## config.mk

```make
export PLATFORM = ihp-sg13g2
export DESIGN_NAME = eco32f_fetch
export DESIGN_NICKNAME = d
export VERILOG_FILES = /design/src/rtl/eco32f_fetch.sv
export SDC_FILE = /design/constraint.sdc
export NUM_CORES = 1
export LEC_CHECK = 0
export BUFFER_PORTS_ARGS = -buffer_cell sg13g2_buf_2
export CORE_ASPECT_RATIO = 0.6
export CORE_MARGIN = 22
export CORE_UTILIZATION = 55
export CTS_CLUSTER_SIZE = 6
export DETAILED_ROUTE_END_ITERATION = 8
export HOLD_SLACK_MARGIN = 0.1
export PLACE_DENSITY = 0.88
export SYNTH_ARGS = -nofsm -noshare
export SYNTH_HDL_FRONTEND = slang
export SYNTH_SLANG_ARGS = --single-unit
```

## constraint.sdc

```tcl
create_clock -name clk -period 1.9 [get_ports clk]
set_input_delay 0.19 -clock clk [delete_from_list [all_inputs] [get_ports clk]]
set_output_delay 0.19 -clock clk [all_outputs]
set_load 0.03 [all_outputs]
```

## src/rtl/eco32f_fetch.sv

```systemverilog
// eco32f instruction-fetch stage.
// Owns the fetch PC and a req/ack instruction-bus master, and feeds decode
// with an instruction, its PC and any fetch-exception flags. Redirects from
// later stages override everything else.
// Optional one-entry skid buffer: define ECO32F_FETCH_BUF_EN. Without it,
// the bus request is masked while decode stalls.
//
// state  | meaning
// -------+---------------------------------------------------------------
// S_IDLE | first cycle after reset release, no request yet
// S_REQ  | fetching from fetch_pc
// S_HOLD | acked instruction parked in the skid buffer (buffer builds only)
// S_HALT | a fault went to decode; wait for a redirect
module eco32f_fetch #(
    parameter logic [31:0] RESET_PC = 32'hE0000000
) (
    input  logic        clk,
    input  logic        rst,
    output logic [31:0] ibus_adr_o,
    output logic        ibus_req_o,
    input  logic        ibus_ack_i,
    input  logic        ibus_err_i,
    input  logic [31:0] ibus_dat_i,
    input  logic        itlb_kmiss_i,
    input  logic        itlb_umiss_i,
    input  logic        itlb_invalid_i,
    input  logic        itlb_priv_i,
    input  logic        if_redirect,
    input  logic [31:0] if_redirect_pc,
    input  logic        id_stall,
    output logic [31:0] id_pc,
    output logic [31:0] id_insn,
    output logic        id_exc_ibus_fault,
    output logic        id_exc_itlb_kmiss,
    output logic        id_exc_itlb_umiss,
    output logic        id_exc_itlb_invalid,
    output logic        id_exc_itlb_priv
);

    localparam logic [31:0] NOP = 32'h00000000;

    typedef enum logic [1:0] {S_IDLE, S_REQ, S_HOLD, S_HALT} state_t;

    state_t      state;
    logic [31:0] fetch_pc;
    logic        itlb_any;
    logic        unused_ok;

`ifdef ECO32F_FETCH_BUF_EN
    logic [31:0] buf_insn;
    logic [31:0] buf_pc;
    logic        buf_err;
`endif

    // Redirect targets are word aligned; the low bits are dropped on load.
    assign unused_ok  = ^if_redirect_pc[1:0];
    assign itlb_any   = itlb_kmiss_i | itlb_umiss_i | itlb_invalid_i | itlb_priv_i;
    assign ibus_adr_o = fetch_pc;

    // Request only while fetching with a clean translation and no redirect.
`ifdef ECO32F_FETCH_BUF_EN
    assign ibus_req_o = (state == S_REQ) & ~itlb_any & ~if_redirect;
`else
    assign ibus_req_o = (state == S_REQ) & ~itlb_any & ~if_redirect & ~id_stall;
`endif

    // Fetch FSM, fetch PC and the registered decode-stage outputs.
    always_ff @(posedge clk or negedge rst) begin
        if (!rst) begin
            state               <= S_IDLE;
            fetch_pc            <= {RESET_PC[31:2], 2'b00};
            id_pc               <= RESET_PC;
            id_insn             <= NOP;
            id_exc_ibus_fault   <= 1'b0;
            id_exc_itlb_kmiss   <= 1'b0;
            id_exc_itlb_umiss   <= 1'b0;
            id_exc_itlb_invalid <= 1'b0;
            id_exc_itlb_priv    <= 1'b0;
`ifdef ECO32F_FETCH_BUF_EN
            buf_insn            <= NOP;
            buf_pc              <= RESET_PC;
            buf_err             <= 1'b0;
`endif
        end else if (if_redirect) begin
            // Discards any buffered entry simply by leaving S_HOLD.
            state               <= S_REQ;
            fetch_pc            <= {if_redirect_pc[31:2], 2'b00};
            id_insn             <= NOP;
            id_exc_ibus_fault   <= 1'b0;
            id_exc_itlb_kmiss   <= 1'b0;
            id_exc_itlb_umiss   <= 1'b0;
            id_exc_itlb_invalid <= 1'b0;
            id_exc_itlb_priv    <= 1'b0;
        end else begin
            case (state)
                S_IDLE: state <= S_REQ;
                S_REQ: begin
                    if (!id_stall) begin
                        id_pc               <= fetch_pc;
                        id_insn             <= NOP;
                        id_exc_ibus_fault   <= 1'b0;
                        id_exc_itlb_kmiss   <= 1'b0;
                        id_exc_itlb_umiss   <= 1'b0;
                        id_exc_itlb_invalid <= 1'b0;
                        id_exc_itlb_priv    <= 1'b0;
                        if (itlb_any) begin
                            id_exc_itlb_kmiss   <= itlb_kmiss_i;
                            id_exc_itlb_umiss   <= itlb_umiss_i & ~itlb_kmiss_i;
                            id_exc_itlb_invalid <= itlb_invalid_i & ~itlb_kmiss_i & ~itlb_umiss_i;
                            id_exc_itlb_priv    <= itlb_priv_i & ~itlb_kmiss_i & ~itlb_umiss_i
                                                   & ~itlb_invalid_i;
                            state               <= S_HALT;
                        end else if (ibus_req_o && ibus_err_i) begin
                            id_exc_ibus_fault <= 1'b1;
                            state             <= S_HALT;
                        end else if (ibus_req_o && ibus_ack_i) begin
                            id_insn  <= ibus_dat_i;
                            fetch_pc <= fetch_pc + 32'd4;
                        end
                    end
`ifdef ECO32F_FETCH_BUF_EN
                    else if (ibus_req_o && (ibus_ack_i || ibus_err_i)) begin
                        // Decode is busy: park the response so the bus cycle completes.
                        buf_insn <= ibus_dat_i;
                        buf_pc   <= fetch_pc;
                        buf_err  <= ibus_err_i;
                        if (!ibus_err_i)
                            fetch_pc <= fetch_pc + 32'd4;
                        state    <= S_HOLD;
                    end
`endif
                end
                S_HOLD: begin
`ifdef ECO32F_FETCH_BUF_EN
                    if (!id_stall) begin
                        id_pc               <= buf_pc;
                        id_insn             <= buf_err ? NOP : buf_insn;
                        id_exc_ibus_fault   <= buf_err;
                        id_exc_itlb_kmiss   <= 1'b0;
                        id_exc_itlb_umiss   <= 1'b0;
                        id_exc_itlb_invalid <= 1'b0;
                        id_exc_itlb_priv    <= 1'b0;
                        state               <= buf_err ? S_HALT : S_REQ;
                    end
`else
                    state <= S_REQ;
`endif
                end
                S_HALT: begin
                    // Once decode has taken the fault, present bubbles.
                    if (!id_stall) begin
                        id_insn             <= NOP;
                        id_exc_ibus_fault   <= 1'b0;
                        id_exc_itlb_kmiss   <= 1'b0;
                        id_exc_itlb_umiss   <= 1'b0;
                        id_exc_itlb_invalid <= 1'b0;
                        id_exc_itlb_priv    <= 1'b0;
                    end
                end
            endcase
        end
    end

endmodule
```

==> reports/metrics.json, run 1 <==
{
  "outcome": {"value": "finished, violations left"},
  "failed_checks": {"value": "fanout limit"},
  "ys_dominant_reg_cell": {"value": "sg13g2_dfrbpq_1"},
  "wl_metal2": {"value": 12500, "unit": "µm"},
  "yosys_register_bits": {"value": 99},
  "drt-initial-drc-count": {"value": 345},
  "layout-area-overhead-vs-synth": {"value": 42.1, "unit": "%"},
  "start_util": {"value": 0.577},
  "grt_max_degree": {"value": 17},
  "p_per_area": {"value": 497, "unit": "nW/µm²"},
  "avgRoutedWirePerCell": {"value": 31.9, "unit": "µm"},
  "post_route_ant_nets": {"value": 0},
  "antennaDiodeCount": {"value": 0},
  "metal3_length": {"value": 9090, "unit": "µm"},
  "grt_setup_unrepaired": {"value": "no"},
  "final-max-slew-violation-count": {"value": 0},
  "nNetsFinal": {"value": 763},
  "whs": {"value": 130, "unit": "ps"},
  "drt_first_pass_iters": {"value": 4},
  "postCtsSetupRepairBufs": {"value": 0},
  "post_route_minimum_period": {"value": 1630, "unit": "ps"},
  "die-area": {"value": 28200, "unit": "µm²"},
  "cts.path.max_buffers": {"value": 2},
  "gp_routability_congestion": {"value": 0.566},
  "cp-start-kind": {"value": "register"},
  "timing.critical_path.to_type": {"value": "register"},
  "final_design_area_no_fill": {"value": 11800, "unit": "µm²"},
  "grt_first_pass_wirelength": {"value": 33000, "unit": "µm"},
  "detail_route.wirelength": {"value": 22300, "unit": "µm"},
  "worstSetupPathType": {"value": "register to register"},
  "core_area": {"value": 14400, "unit": "µm²"},
  "setup_viol": {"value": 0},
  "proportion_of_layout_cells_with_a_drive_suffix_above_1": {"value": 0.281},
  "vias_per_cell": {"value": 6.10},
  "grt_antenna_before_repair": {"value": 0},
  "wl_metal4": {"value": 725, "unit": "µm"},
  "worstPathRequired": {"value": 2060, "unit": "ps"},
  "htreeDepth": {"value": 4},
  "syn_area_cell": {"value": 19.9, "unit": "µm²"},
  "groute.usage.overall": {"value": 0.105},
  "floorplan.die.width": {"value": 202, "unit": "µm"},
  "place.detailed.hpwl": {"value": 15900, "unit": "µm"},
  "hold_path.class": {"value": "primary input to register"},
  "clock_skew": {"value": 14.7, "unit": "ps"},
  "place_worst_setup_slack": {"value": 314, "unit": "ps"},
  "route.vias.total": {"value": 4273},
  "die_h": {"value": 139, "unit": "µm"},
  "grt_pass1_vias": {"value": 4329},
  "fin_crit_sh": {"value": 0.859},
  "tritoncts": {"value": "built"},
  "synth_mux_area_frac": {"value": 0.0635},
  "final_worst_setup_slack": {"value": 267, "unit": "ps"},
  "maxSlewHeadroom": {"value": 0.844},
  "placement.io_buffers": {"value": 169},
  "synth_seq_area_share": {"value": 0.585},
  "ir_worst_vdd": {"value": 10200, "unit": "µV"},
  "cts.sinks": {"value": 99},
  "synth-xor-area-share": {"value": 0.0490},
  "num-fill-cells": {"value": 465},
  "cap_violations": {"value": 0},
  "area_of_placed_instances": {"value": 9930, "unit": "µm²"},
  "power_leakage": {"value": 281, "unit": "nW"},
  "synth_comb_area_leader": {"value": "simple AND/OR/NAND/NOR gates"},
  "max_clock_freq": {"value": 612, "unit": "MHz"},
  "clock_latency_on_the_worst_skew_pair": {"value": 300, "unit": "ps"},
  "critical_path.max_fanout": {"value": 6},
  "gr-total-overflow": {"value": 0},
  "setup-tns-final": {"value": 0, "unit": "ps"},
  "cts_root_buf": {"value": "sg13g2_buf_8"},
  "hold_viol": {"value": 0},
  "synth.lib_cells_used.distinct": {"value": 31},
  "detail_route.drc_violations": {"value": 0},
  "taps": {"value": 0},
  "fanout_violations": {"value": 1},
  "synth_compound_gate_area_share": {"value": 0.0928},
  "worstPathArrival": {"value": 1790, "unit": "ps"},
  "finalCoreUtilization": {"value": 0.820},
  "cell_area_after_synthesis": {"value": 8290, "unit": "µm²"},
  "clock_input_transition_at_the_sequential_cells_of_the_worst_setup_and_hold_paths": {"value": 30, "unit": "ps"},
  "pin_count": {"value": 176},
  "synth_simple_gate_area_share": {"value": 0.165},
  "syn_inst": {"value": 416},
  "yosys_warnings": {"value": 1},
  "worst_pin_slew": {"value": 392, "unit": "ps"},
  "tritoncts.num_buffers": {"value": 17},
  "rows": {"value": 24}
}
==> cell usage after synthesis (all sizes together), types with 3 or more instances <==
master  count  share of area
a21o       34          0.052
a22oi       6         0.0079
and2       42          0.046
and3        3         0.0046
and4        6          0.011
buf        30          0.033
dfrbpq     99           0.59
inv        14         0.0092
mux2       29          0.063
nand2      33          0.029
nand2b      3         0.0033
nand3      15          0.016
nand4      16          0.021
nor2        8         0.0079
nor2b       3         0.0037
nor4       12          0.020
o21ai      29          0.032
xnor2       9          0.016
xor2       19          0.033
==> layer usage <==
layer	vias up	share of wire	global-route usage
Metal1	2074	-	-
Metal2	2054	0.56	0.280
Metal3	143	0.41	0.154
Metal4	2	0.032	0
Metal5	-	0.000090	0
==> logic make-up after synthesis <==
group,Yosys count
mux,29
simple gates,144
buf+inv,44
flops,99
xor+xnor,28
compound gates,70
other cells,2
==> final timing paths <==
| kind | slack (ps) | endpoint | cells past startpoint | startpoint |
|---|---|---|---|---|
| worst max-delay path | 270 | ibus_adr_o[31]$_DFFE_PN1P_ | 6 | ibus_adr_o[12]$_DFFE_PN0P_ |
| worst min register to register | 280 | state[1]$_DFFE_PN0P_ | 2 | state[0]$_DFFE_PN0P_ |
| worst max register to register | 270 | ibus_adr_o[31]$_DFFE_PN1P_ | 6 | ibus_adr_o[12]$_DFFE_PN0P_ |
| min in group asynchronous | 140 | id_insn[0]$_DFFE_PN0P_ | 1 | rst |
| worst min-delay path | 130 | id_exc_itlb_invalid$_DFFE_PN0P_ | 3 | itlb_invalid_i |
| max in group asynchronous | 1160 | ibus_adr_o[10]$_DFFE_PN0P_ | 3 | rst |
==> power by group <==
| group | switching [W] | total [W] | internal, W |
|---|---|---|---|
| logic | 0.000424 | 0.000760 | 0.000336 |
| clock network | 0.000638 | 0.00192 | 0.00128 |
| registers | 0.000112 | 0.00318 | 0.00307 |
==> through the flow <==
stage	power, W	instances
2_1_floorplan	0.00354	419
3_3_place_gp	0.00383	607
3_5_place_dp	0.00386	607
4_1_cts	0.00586	700
5_1_grt	0.00601	700
6_report	0.00586	700
==> flip-flops by register name, indices dropped and copies added, names as in the netlist <==
| name | flops |
|---|---|
| id_exc_itlb_umiss | 1 |
| id_pc | 30 |
| id_exc_ibus_fault | 1 |
| state | 2 |
| id_insn | 32 |
| id_exc_itlb_invalid | 1 |
| ibus_adr_o | 30 |
| id_exc_itlb_priv | 1 |
| id_exc_itlb_kmiss | 1 |
==> critical path: stages, from the launching register on <==
cell and delay, ps:
sg13g2_dfrbpq_1 240, sg13g2_and4_1 240, sg13g2_nand4_1 370, sg13g2_buf_1 200, sg13g2_nor4_2 210, sg13g2_a21o_1 150
sg13g2_nand3_1 80
==> cells in the final DEF, fill, tap and decap left out, types with 4 or more instances in the layout <==
master / n
sg13g2_nor2_1: 6
sg13g2_buf_2: 173
sg13g2_nor4_1: 9
sg13g2_and2_1: 42
sg13g2_a22oi_1: 6
sg13g2_dlygate4sd3_1: 63
sg13g2_tielo: 4
sg13g2_a21o_1: 34
sg13g2_buf_16: 16
sg13g2_and4_1: 6
sg13g2_o21ai_1: 29
sg13g2_mux2_1: 29
sg13g2_dfrbpq_1: 99
sg13g2_nand3_1: 15
sg13g2_nand4_1: 16
sg13g2_buf_1: 45
sg13g2_inv_1: 27
sg13g2_xnor2_1: 9
sg13g2_xor2_1: 19
sg13g2_nand2_1: 33
==> layout make-up <==
type	count	area, µm²	share of cell area
Tie cell	5	36.3	0.00308
Timing Repair Buffer	281	2920	0.248
Clock buffer	17	749	0.0636
Clock inverter	13	70.8	0.00601
Multi-Input combinational cell	271	3070	0.261
Inverter	14	76.2	0.00647
Sequential cell	99	4850	0.412
==> timing repair <==
action,in CTS,in global routing
hold endpoints to repair,63,0
hold buffers,63,0
gates resized for setup,0,0
No activity file was read; power rests on OpenSTA's default activity.
==> run 2, diff against run 1 <==
--- a/config.mk
+++ b/config.mk
@@ -6,9 +6,12 @@
 export NUM_CORES = 1
 export LEC_CHECK = 0
 export BUFFER_PORTS_ARGS = -buffer_cell sg13g2_buf_2
+export CELL_PAD_IN_SITES_DETAIL_PLACEMENT = 1
+export CELL_PAD_IN_SITES_GLOBAL_PLACEMENT = 1
 export CORE_ASPECT_RATIO = 0.6
 export CORE_MARGIN = 22
-export CORE_UTILIZATION = 55
+export CORE_UTILIZATION = 44
+export CTS_BUF_LIST = sg13g2_buf_4 sg13g2_buf_8
 export CTS_CLUSTER_SIZE = 6
 export DETAILED_ROUTE_END_ITERATION = 8
 export HOLD_SLACK_MARGIN = 0.1
==> run 2 against run 1 <==
Compared with the run above:
- the flow still finishes with violations (fanout limit)
- setup slack improved by 89 ps
- utilization decreased by 24 points
- hold slack worse by 6.1 ps
- register-to-register slack better by 90 ps
- sequential power about the same
- via count is 13% lower
- combinational power shrank 12%
- first-iteration DRC count shrank 66%
- clock skew fell by 12 ps
- sequential share of layout area up 5.2 points
- flip-flop and latch count unchanged
- critical endpoint is now ibus_adr_o[27]$_DFFE_PN0P_
- largest power group unchanged
==> reports/metrics.json, run 2 (synthesis gave the netlist of run 1 again) <==
{
  "grt_max_degree": {"value": 17, "change": "unchanged"},
  "layout-area-overhead-vs-synth": {"value": 26.0, "unit": "%"},
  "detail_route.drc_violations": {"value": 0, "change": "unchanged"},
  "drt-initial-drc-count": {"value": 116, "change": "-66%"},
  "intPower": {"value": 0.00401, "unit": "W", "change": "-14%"},
  "htreeDepth": {"value": 4, "change": "unchanged"},
  "clock_skew": {"value": 3.03, "unit": "ps", "change": "-11.6 ps"},
  "worstPathRequired": {"value": 2010, "unit": "ps", "change": "-50 ps"},
  "gr-total-overflow": {"value": 0, "change": "unchanged"},
  "antennaDiodeCount": {"value": 0, "change": "unchanged"},
  "postCtsSetupRepairBufs": {"value": 0, "change": "unchanged"},
  "worstSetupPathType": {"value": "register to register"},
  "rows": {"value": 27, "change": "+13%"},
  "pin_count": {"value": 176, "change": "unchanged"},
  "cpMaxStageDelayCell": {"value": "sg13g2_nand4_1"},
  "worst_path_dominant_cell_family": {"value": "simple AND/OR/NAND/NOR gates"},
  "clock_input_transition_at_the_sequential_cells_of_the_worst_setup_and_hold_paths": {"value": 30, "unit": "ps", "change": "about the same"},
  "ir_worst_vdd": {"value": 8710, "unit": "µV", "change": "-15%"},
  "hold_path.class": {"value": "primary input to register"},
  "post_route_ant_nets": {"value": 0, "change": "unchanged"},
  "critPathBufInv": {"value": 1, "change": "unchanged"},
  "placement.io_buffers": {"value": 169, "change": "unchanged"},
  "avgRoutedWirePerCell": {"value": 33.3, "unit": "µm", "change": "+4.3%"},
  "critical_path.reg2reg.startpoint": {"value": "ibus_adr_o[11]$_DFFE_PN0P_"},
  "tritoncts.num_buffers": {"value": 17, "change": "unchanged"},
  "largest_register_ffs": {"value": 32, "change": "unchanged"},
  "cp-start-kind": {"value": "register"},
  "cts.path.max_buffers": {"value": 2, "change": "unchanged"},
  "slowest_delay": {"value": 260, "unit": "ps", "change": "-110 ps"},
  "grt_first_pass_wirelength": {"value": 31500, "unit": "µm", "change": "-4.6%"},
  "drt_first_pass_iters": {"value": 4, "change": "unchanged"},
  "power.share.combinational": {"value": 0.133, "change": "+0.003"},
  "failed_checks": {"value": "fanout limit"},
  "whs": {"value": 123, "unit": "ps", "change": "-6.13 ps"},
  "power.net_switching": {"value": 0.00104, "unit": "W", "change": "-12%"},
  "power.sequential.fraction": {"value": 0.628, "change": "+0.085"},
  "critical_path.max_fanout": {"value": 7, "change": "+1"},
  "clock_latency_on_the_worst_skew_pair": {"value": 230, "unit": "ps", "change": "-70 ps"},
  "timing.hold.worst.start": {"value": "if_redirect_pc[15]"},
  "outcome": {"value": "finished, violations left"},
  "final_design_area_no_fill": {"value": 10400, "unit": "µm²", "change": "-11%"},
  "maxSlewHeadroom": {"value": 0.879, "change": "+0.0352"},
  "die-area": {"value": 33300, "unit": "µm²", "change": "+18%"},
  "grt_antenna_before_repair": {"value": 0, "change": "unchanged"},
  "final-max-slew-violation-count": {"value": 0, "change": "unchanged"},
  "p_per_area": {"value": 483, "unit": "nW/µm²", "change": "-2.9%"},
  "worstPathCellList": {"value": "and4_1 -> nand4_1 -> buf_1 -> nor4_1 -> xnor2_1 -> o21ai_1"},
  "switching_share": {"value": 0.206, "change": "+0.00526"},
  "core_area": {"value": 18100, "unit": "µm²", "change": "+26%"},
  "vias_per_cell": {"value": 5.81, "change": "-4.9%"},
  "floorplan.die.width": {"value": 221, "unit": "µm", "change": "+9.2%"},
  "grt_setup_unrepaired": {"value": "no"},
  "gp_routability_congestion": {"value": 0.559, "change": "-1.2%"},
  "hold_viol": {"value": 0, "change": "unchanged"},
  "route.vias.total": {"value": 3717, "change": "-13%"},
  "place.detailed.hpwl": {"value": 17500, "unit": "µm", "change": "+10%"},
  "fanout_violations": {"value": 1, "change": "unchanged"},
  "clk_network_pwr_share": {"value": 0.240, "change": "-0.088"},
  "detail_route.wirelength": {"value": 21300, "unit": "µm", "change": "-4.6%"},
  "place_worst_setup_slack": {"value": 280, "unit": "ps", "change": "-34.2 ps"},
  "startpoint": {"value": "ibus_adr_o[11]$_DFFE_PN0P_"},
  "area_of_placed_instances": {"value": 9940, "unit": "µm²", "change": "+0.13%"},
  "cts.repair.resized": {"value": 0, "change": "unchanged"},
  "final_worst_setup_slack": {"value": 356, "unit": "ps", "change": "+89.0 ps"},
  "setup-tns-final": {"value": 0, "unit": "ps", "change": "unchanged"},
  "cts_root_buf": {"value": "sg13g2_buf_8"},
  "cts_stage_hold_buffer_count": {"value": 1, "change": "-98%"},
  "timing.critical_path.to_type": {"value": "register"},
  "die_h": {"value": 150, "unit": "µm", "change": "+8.1%"},
  "groute.usage.overall": {"value": 0.0857, "change": "-0.0188"},
  "top_register": {"value": "id_insn"},
  "setup_viol": {"value": 0, "change": "unchanged"},
  "place_inst": {"value": 608, "change": "+0.16%"},
  "start_util": {"value": 0.459, "change": "-0.118"},
  "taps": {"value": 0, "change": "unchanged"},
  "grt_pass1_vias": {"value": 4192, "change": "-3.2%"},
  "most-common-layout-cells": {"value": "sg13g2_buf_2 (172), sg13g2_dfrbpq_1 (99), sg13g2_buf_1 (46)"},
  "fin_crit_sh": {"value": 0.813, "change": "-0.0469"},
  "post_route_minimum_period": {"value": 1540, "unit": "ps", "change": "-89.0 ps"},
  "layoutNonFillerInstCount": {"value": 640, "change": "-8.6%"},
  "worst_pin_slew": {"value": 304, "unit": "ps", "change": "-88.3 ps"},
  "power_leakage": {"value": 479, "unit": "nW", "change": "+70%"},
  "max_clock_freq": {"value": 648, "unit": "MHz", "change": "+5.8%"},
  "tritoncts": {"value": "built"},
  "cap_violations": {"value": 0, "change": "unchanged"},
  "worstPathArrival": {"value": 1650, "unit": "ps", "change": "-140 ps"},
  "cts.sinks": {"value": 99, "change": "unchanged"},
  "proportion_of_layout_cells_with_a_drive_suffix_above_1": {"value": 0.308, "change": "+0.0264"},
  "nNetsFinal": {"value": 703, "change": "-7.9%"},
  "num-fill-cells": {"value": 1182, "change": "+150%"},
  "final_common_cell": {"value": "sg13g2_buf_2"}
}
==> run 2: layout make-up <==
type                       count  area (µm²)  share of cell area
clock buffer                  17         401              0.0384
clock inverter                13        70.8             0.00677
inverter                      14        76.2             0.00729
multi-input combinational    271        3070               0.294
sequential                    99        4850               0.464
tie                            5        36.3             0.00347
timing repair buffer         221        1940               0.186
==> run 2: worst paths after layout <==
check	end	slack, ps	cells past startpoint
min in group asynchronous	id_insn[4]$_DFFE_PN0P_	210	1
hold / removal	ibus_adr_o[15]$_DFFE_PN0P_	120	3
setup reg to reg	ibus_adr_o[27]$_DFFE_PN0P_	360	6
max in group asynchronous	id_exc_itlb_priv$_DFFE_PN0P_	1110	4
setup / recovery	ibus_adr_o[27]$_DFFE_PN0P_	360	6
hold reg to reg	state[1]$_DFFE_PN0P_	280	2
==> run 2: metrics by stage <==
stage / total power, W / utilization
2_1_floorplan: 0.00354 / -
3_3_place_gp: 0.00384 / 0.550
4_1_cts: 0.00509 / 0.577
5_1_grt: 0.00523 / 0.578
6_report: 0.00504 / 0.578
3_5_place_dp: 0.00387 / 0.550
==> run 2: power by group through the flow <==
stage | combinational, W | clock, W | sequential (W)
3_5_place_dp | 0.000676 | 0 | 0.00320
4_1_cts | 0.000678 | 0.00124 | 0.00317
3_3_place_gp | 0.000656 | 0 | 0.00318
5_1_grt | 0.000716 | 0.00133 | 0.00319
6_report | 0.000669 | 0.00121 | 0.00317
2_1_floorplan | 0.000197 | 0 | 0.00334
==> run 2: tightest hold or removal path, delay by kind of cell <==
| kind | cells | cell delay (ps) |
|---|---|---|
| compound gates | 1 | 40 |
| simple gates | 1 | 40 |
| buf+inv | 1 | 60 |
==> run 2: layer usage <==
metal | GRT usage | wire length [µm] | share of wire
Metal5 | 0 | 0 | 0
Metal3 | 0.135 | 9310 | 0.44
Metal2 | 0.218 | 11800 | 0.55
Metal4 | 0 | 199 | 0.0093
==> run 3, diff against run 2 <==
--- a/config.mk
+++ b/config.mk
@@ -10,12 +10,12 @@
 export CELL_PAD_IN_SITES_GLOBAL_PLACEMENT = 1
 export CORE_ASPECT_RATIO = 0.6
 export CORE_MARGIN = 22
-export CORE_UTILIZATION = 44
+export CORE_UTILIZATION = 41
 export CTS_BUF_LIST = sg13g2_buf_4 sg13g2_buf_8
 export CTS_CLUSTER_SIZE = 6
 export DETAILED_ROUTE_END_ITERATION = 8
 export HOLD_SLACK_MARGIN = 0.1
-export PLACE_DENSITY = 0.88
+export PLACE_DENSITY = 0.83
 export SYNTH_ARGS = -nofsm -noshare
 export SYNTH_HDL_FRONTEND = slang
 export SYNTH_SLANG_ARGS = --single-unit
==> constraint.sdc (replaced) <==
create_clock -name clk -period 1.6 [get_ports clk]
set_input_delay 0.16 -clock clk [delete_from_list [all_inputs] [get_ports clk]]
set_output_delay 0.16 -clock clk [all_outputs]
set_load 0.03 [all_outputs]
==> run 3 against run 2 <==
Compared with the run above:
- the flow still finishes with violations (fanout limit)
- cell area is 6.5% higher
- critical path type unchanged
- setup slack worse by 200 ps
- hold slack lost 5.4 ps
==> reports/metrics.json, run 3 (synthesis gave the netlist of run 1 again) <==
{
  "cpMaxStageDelayCell": {"value": "sg13g2_dfrbpq_1"},
  "die-area": {"value": 35100, "unit": "µm²", "change": "+5.5%"},
  "avgRoutedWirePerCell": {"value": 33.8, "unit": "µm", "change": "+1.7%"},
  "intPower": {"value": 0.00481, "unit": "W", "change": "+20%"},
  "vias_per_cell": {"value": 5.77, "change": "-0.63%"},
  "groute.usage.overall": {"value": 0.0860, "change": "+0.000300"},
  "worstPathRequired": {"value": 1710, "unit": "ps", "change": "-300 ps"},
  "post_route_minimum_period": {"value": 1450, "unit": "ps", "change": "-97.4 ps"},
  "critical_path.reg2reg.startpoint": {"value": "ibus_adr_o[3]$_DFFE_PN0P_"},
  "clock_skew": {"value": 5.18, "unit": "ps", "change": "+2.15 ps"},
  "nNetsFinal": {"value": 749, "change": "+6.5%"},
  "final-max-slew-violation-count": {"value": 0, "change": "unchanged"},
  "most-common-layout-cells": {"value": "sg13g2_buf_2 (174), sg13g2_dfrbpq_1 (99), sg13g2_buf_1 (52)"},
  "place_worst_setup_slack": {"value": 118, "unit": "ps", "change": "-162 ps"},
  "max_clock_freq": {"value": 691, "unit": "MHz", "change": "+6.7%"},
  "antennaDiodeCount": {"value": 0, "change": "unchanged"},
  "hold_path.class": {"value": "primary input to register"},
  "die_h": {"value": 154, "unit": "µm", "change": "+2.5%"},
  "cts.sinks": {"value": 99, "change": "unchanged"},
  "worstPathCellList": {"value": "and3_2 -> nand4_1 -> buf_2 -> buf_1 -> nor4_1 -> xnor2_1 -> o21ai_1"},
  "ir_worst_vdd": {"value": 4930, "unit": "µV", "change": "-43%"},
  "proportion_of_layout_cells_with_a_drive_suffix_above_1": {"value": 0.289, "change": "-0.0192"},
  "grt_pass1_vias": {"value": 4351, "change": "+3.8%"},
  "post_route_ant_nets": {"value": 0, "change": "unchanged"},
  "critical_path.max_fanout": {"value": 6, "change": "-1"},
  "failed_checks": {"value": "fanout limit"},
  "slowest_delay": {"value": 260, "unit": "ps", "change": "about the same"},
  "pin_count": {"value": 176, "change": "unchanged"},
  "taps": {"value": 0, "change": "unchanged"},
  "core_area": {"value": 19400, "unit": "µm²", "change": "+7.4%"},
  "worstSetupPathType": {"value": "register to register"},
  "tritoncts.num_buffers": {"value": 17, "change": "unchanged"},
  "worst_pin_slew": {"value": 234, "unit": "ps", "change": "-69.5 ps"},
  "worst_min_delay_path_endpoint": {"value": "id_insn[14]$_DFFE_PN0P_"},
  "layout-area-overhead-vs-synth": {"value": 34.3, "unit": "%"},
  "hold_viol": {"value": 0, "change": "unchanged"},
  "placement.io_buffers": {"value": 169, "change": "unchanged"},
  "drt_first_pass_iters": {"value": 4, "change": "unchanged"},
  "tritoncts": {"value": "built"},
  "critPathBufInv": {"value": 2, "change": "+1"},
  "outcome": {"value": "finished, violations left"},
  "power_leakage": {"value": 526, "unit": "nW", "change": "+10%"},
  "clock_latency_on_the_worst_skew_pair": {"value": 230, "unit": "ps", "change": "about the same"},
  "cts_root_buf": {"value": "sg13g2_buf_8"},
  "power.sequential.fraction": {"value": 0.620, "change": "-0.008"},
  "worst_path_dominant_cell_family": {"value": "simple AND/OR/NAND/NOR gates"},
  "top_register": {"value": "id_insn"},
  "detail_route.drc_violations": {"value": 0, "change": "unchanged"},
  "route.vias.total": {"value": 3959, "change": "+6.5%"},
  "timing.critical_path.to_type": {"value": "register"},
  "start_util": {"value": 0.427, "change": "-0.0314"},
  "fanout_violations": {"value": 1, "change": "unchanged"},
  "rows": {"value": 28, "change": "+3.7%"},
  "floorplan.die.width": {"value": 228, "unit": "µm", "change": "+2.9%"},
  "setup_viol": {"value": 0, "change": "unchanged"},
  "rr_worst_depth": {"value": 7, "change": "+1"},
  "setup-tns-final": {"value": 0, "unit": "ps", "change": "unchanged"},
  "timing.hold.worst.start": {"value": "ibus_dat_i[14]"},
  "place.detailed.hpwl": {"value": 17700, "unit": "µm", "change": "+1.2%"},
  "grt_setup_unrepaired": {"value": "no"},
  "gp_routability_congestion": {"value": 0.570, "change": "+2.0%"},
  "largest_register_ffs": {"value": 32, "change": "unchanged"},
  "fin_crit_sh": {"value": 0.904, "change": "+0.0915"},
  "grt_first_pass_wirelength": {"value": 33800, "unit": "µm", "change": "+7.0%"},
  "htreeDepth": {"value": 4, "change": "unchanged"},
  "drt-initial-drc-count": {"value": 135, "change": "+16%"},
  "gr-total-overflow": {"value": 0, "change": "unchanged"},
  "grt_max_degree": {"value": 17, "change": "unchanged"},
  "worstPathArrival": {"value": 1550, "unit": "ps", "change": "-100 ps"},
  "cts.path.max_buffers": {"value": 2, "change": "unchanged"},
  "detail_route.wirelength": {"value": 23200, "unit": "µm", "change": "+9.0%"},
  "reg2reg_slack": {"value": 150, "unit": "ps", "change": "-200 ps"},
  "final_worst_setup_slack": {"value": 154, "unit": "ps", "change": "-203 ps"},
  "p_per_area": {"value": 546, "unit": "nW/µm²", "change": "+13%"},
  "clock_input_transition_at_the_sequential_cells_of_the_worst_setup_and_hold_paths": {"value": 30, "unit": "ps", "change": "about the same"},
  "maxSlewHeadroom": {"value": 0.906, "change": "+0.0277"},
  "postCtsSetupRepairBufs": {"value": 0, "change": "unchanged"},
  "cp-start-kind": {"value": "register"},
  "clk_network_pwr_share": {"value": 0.237, "change": "-0.003"},
  "grt_antenna_before_repair": {"value": 0, "change": "unchanged"},
  "final_common_cell": {"value": "sg13g2_buf_2"},
  "switching_share": {"value": 0.208, "change": "+0.00259"},
  "power.net_switching": {"value": 0.00127, "unit": "W", "change": "+22%"},
  "hold_path_depth": {"value": 2, "change": "-1"},
  "num-fill-cells": {"value": 1263, "change": "+6.9%"},
  "timing.rr.end": {"value": "ibus_adr_o[26]$_DFFE_PN0P_"},
  "power.share.combinational": {"value": 0.144, "change": "+0.011"},
  "cap_violations": {"value": 0, "change": "unchanged"}
}
==> run 3: cell count changes in the layout (fill, tap and decap cells not counted), sizes merged <==
cell / before / now
dlygate4sd3: 2 / 41
buf: 236 / 243
==> run 3: worst max path at each step <==
stage                                    from                       endpoint  slack, ps  depth (start not counted)
global placement    ibus_adr_o[2]$_DFFE_PN0P_     ibus_adr_o[26]$_DFFE_PN0P_        160                          7
finish              ibus_adr_o[3]$_DFFE_PN0P_     ibus_adr_o[26]$_DFFE_PN0P_        150                          7
CTS                 ibus_adr_o[3]$_DFFE_PN0P_     ibus_adr_o[26]$_DFFE_PN0P_        110                          7
global route        ibus_adr_o[2]$_DFFE_PN0P_     ibus_adr_o[26]$_DFFE_PN0P_         30                          7
detailed placement  ibus_adr_o[3]$_DFFE_PN0P_     ibus_adr_o[26]$_DFFE_PN0P_        120                          7
floorplan                         if_redirect  id_exc_ibus_fault$_DFFE_PN0P_        290                          7
==> run 3: cell type report <==
cell class	instances	area, µm²	share of cell area
Sequential cell	99	4850	0.436
Multi-Input combinational cell	271	3070	0.276
Timing Repair Buffer	267	2630	0.236
Clock buffer	17	401	0.0360
Inverter	14	76.2	0.00685
Clock inverter	13	70.8	0.00636
Tie cell	5	36.3	0.00326
==> run 3: what timing repair did <==
item	CTS	global route
endpoints found under the hold margin	33	8
hold buffers	33	8
gates resized for setup	0	1
endpoints found under the setup margin	0	2
==> run 3: power by group through the flow <==
stage / logic, W / registers, W / clock network (W)
after global placement: 0.000788 / 0.00378 / 0
after detailed placement: 0.000809 / 0.00379 / 0
after CTS: 0.000862 / 0.00376 / 0.00148
after global routing: 0.000930 / 0.00379 / 0.00156
final: 0.000873 / 0.00377 / 0.00144
after floorplan: 0.000234 / 0.00397 / 0
==> run 3: routing by layer <==
metal,up-vias,global-route usage,wire [µm]
Metal1,2040,-,-
Metal2,1871,0.220,13100
Metal3,48,0.132,9750
Metal4,0,0.00304,370
Metal5,-,0,0
==> run 3: through the flow <==
stage                     hold WS (ps)  utilization  cells  total power (W)  instance area (µm²)
after CTS                          100        0.567    678          0.00611                11000
after floorplan                    239            -    419          0.00420                 8310
after detailed placement           261        0.515    615          0.00460                 9990
after global routing               100        0.574    686          0.00627                11100
after global placement             257        0.515    615          0.00457                 9990
final                              118        0.574    686          0.00608                11100
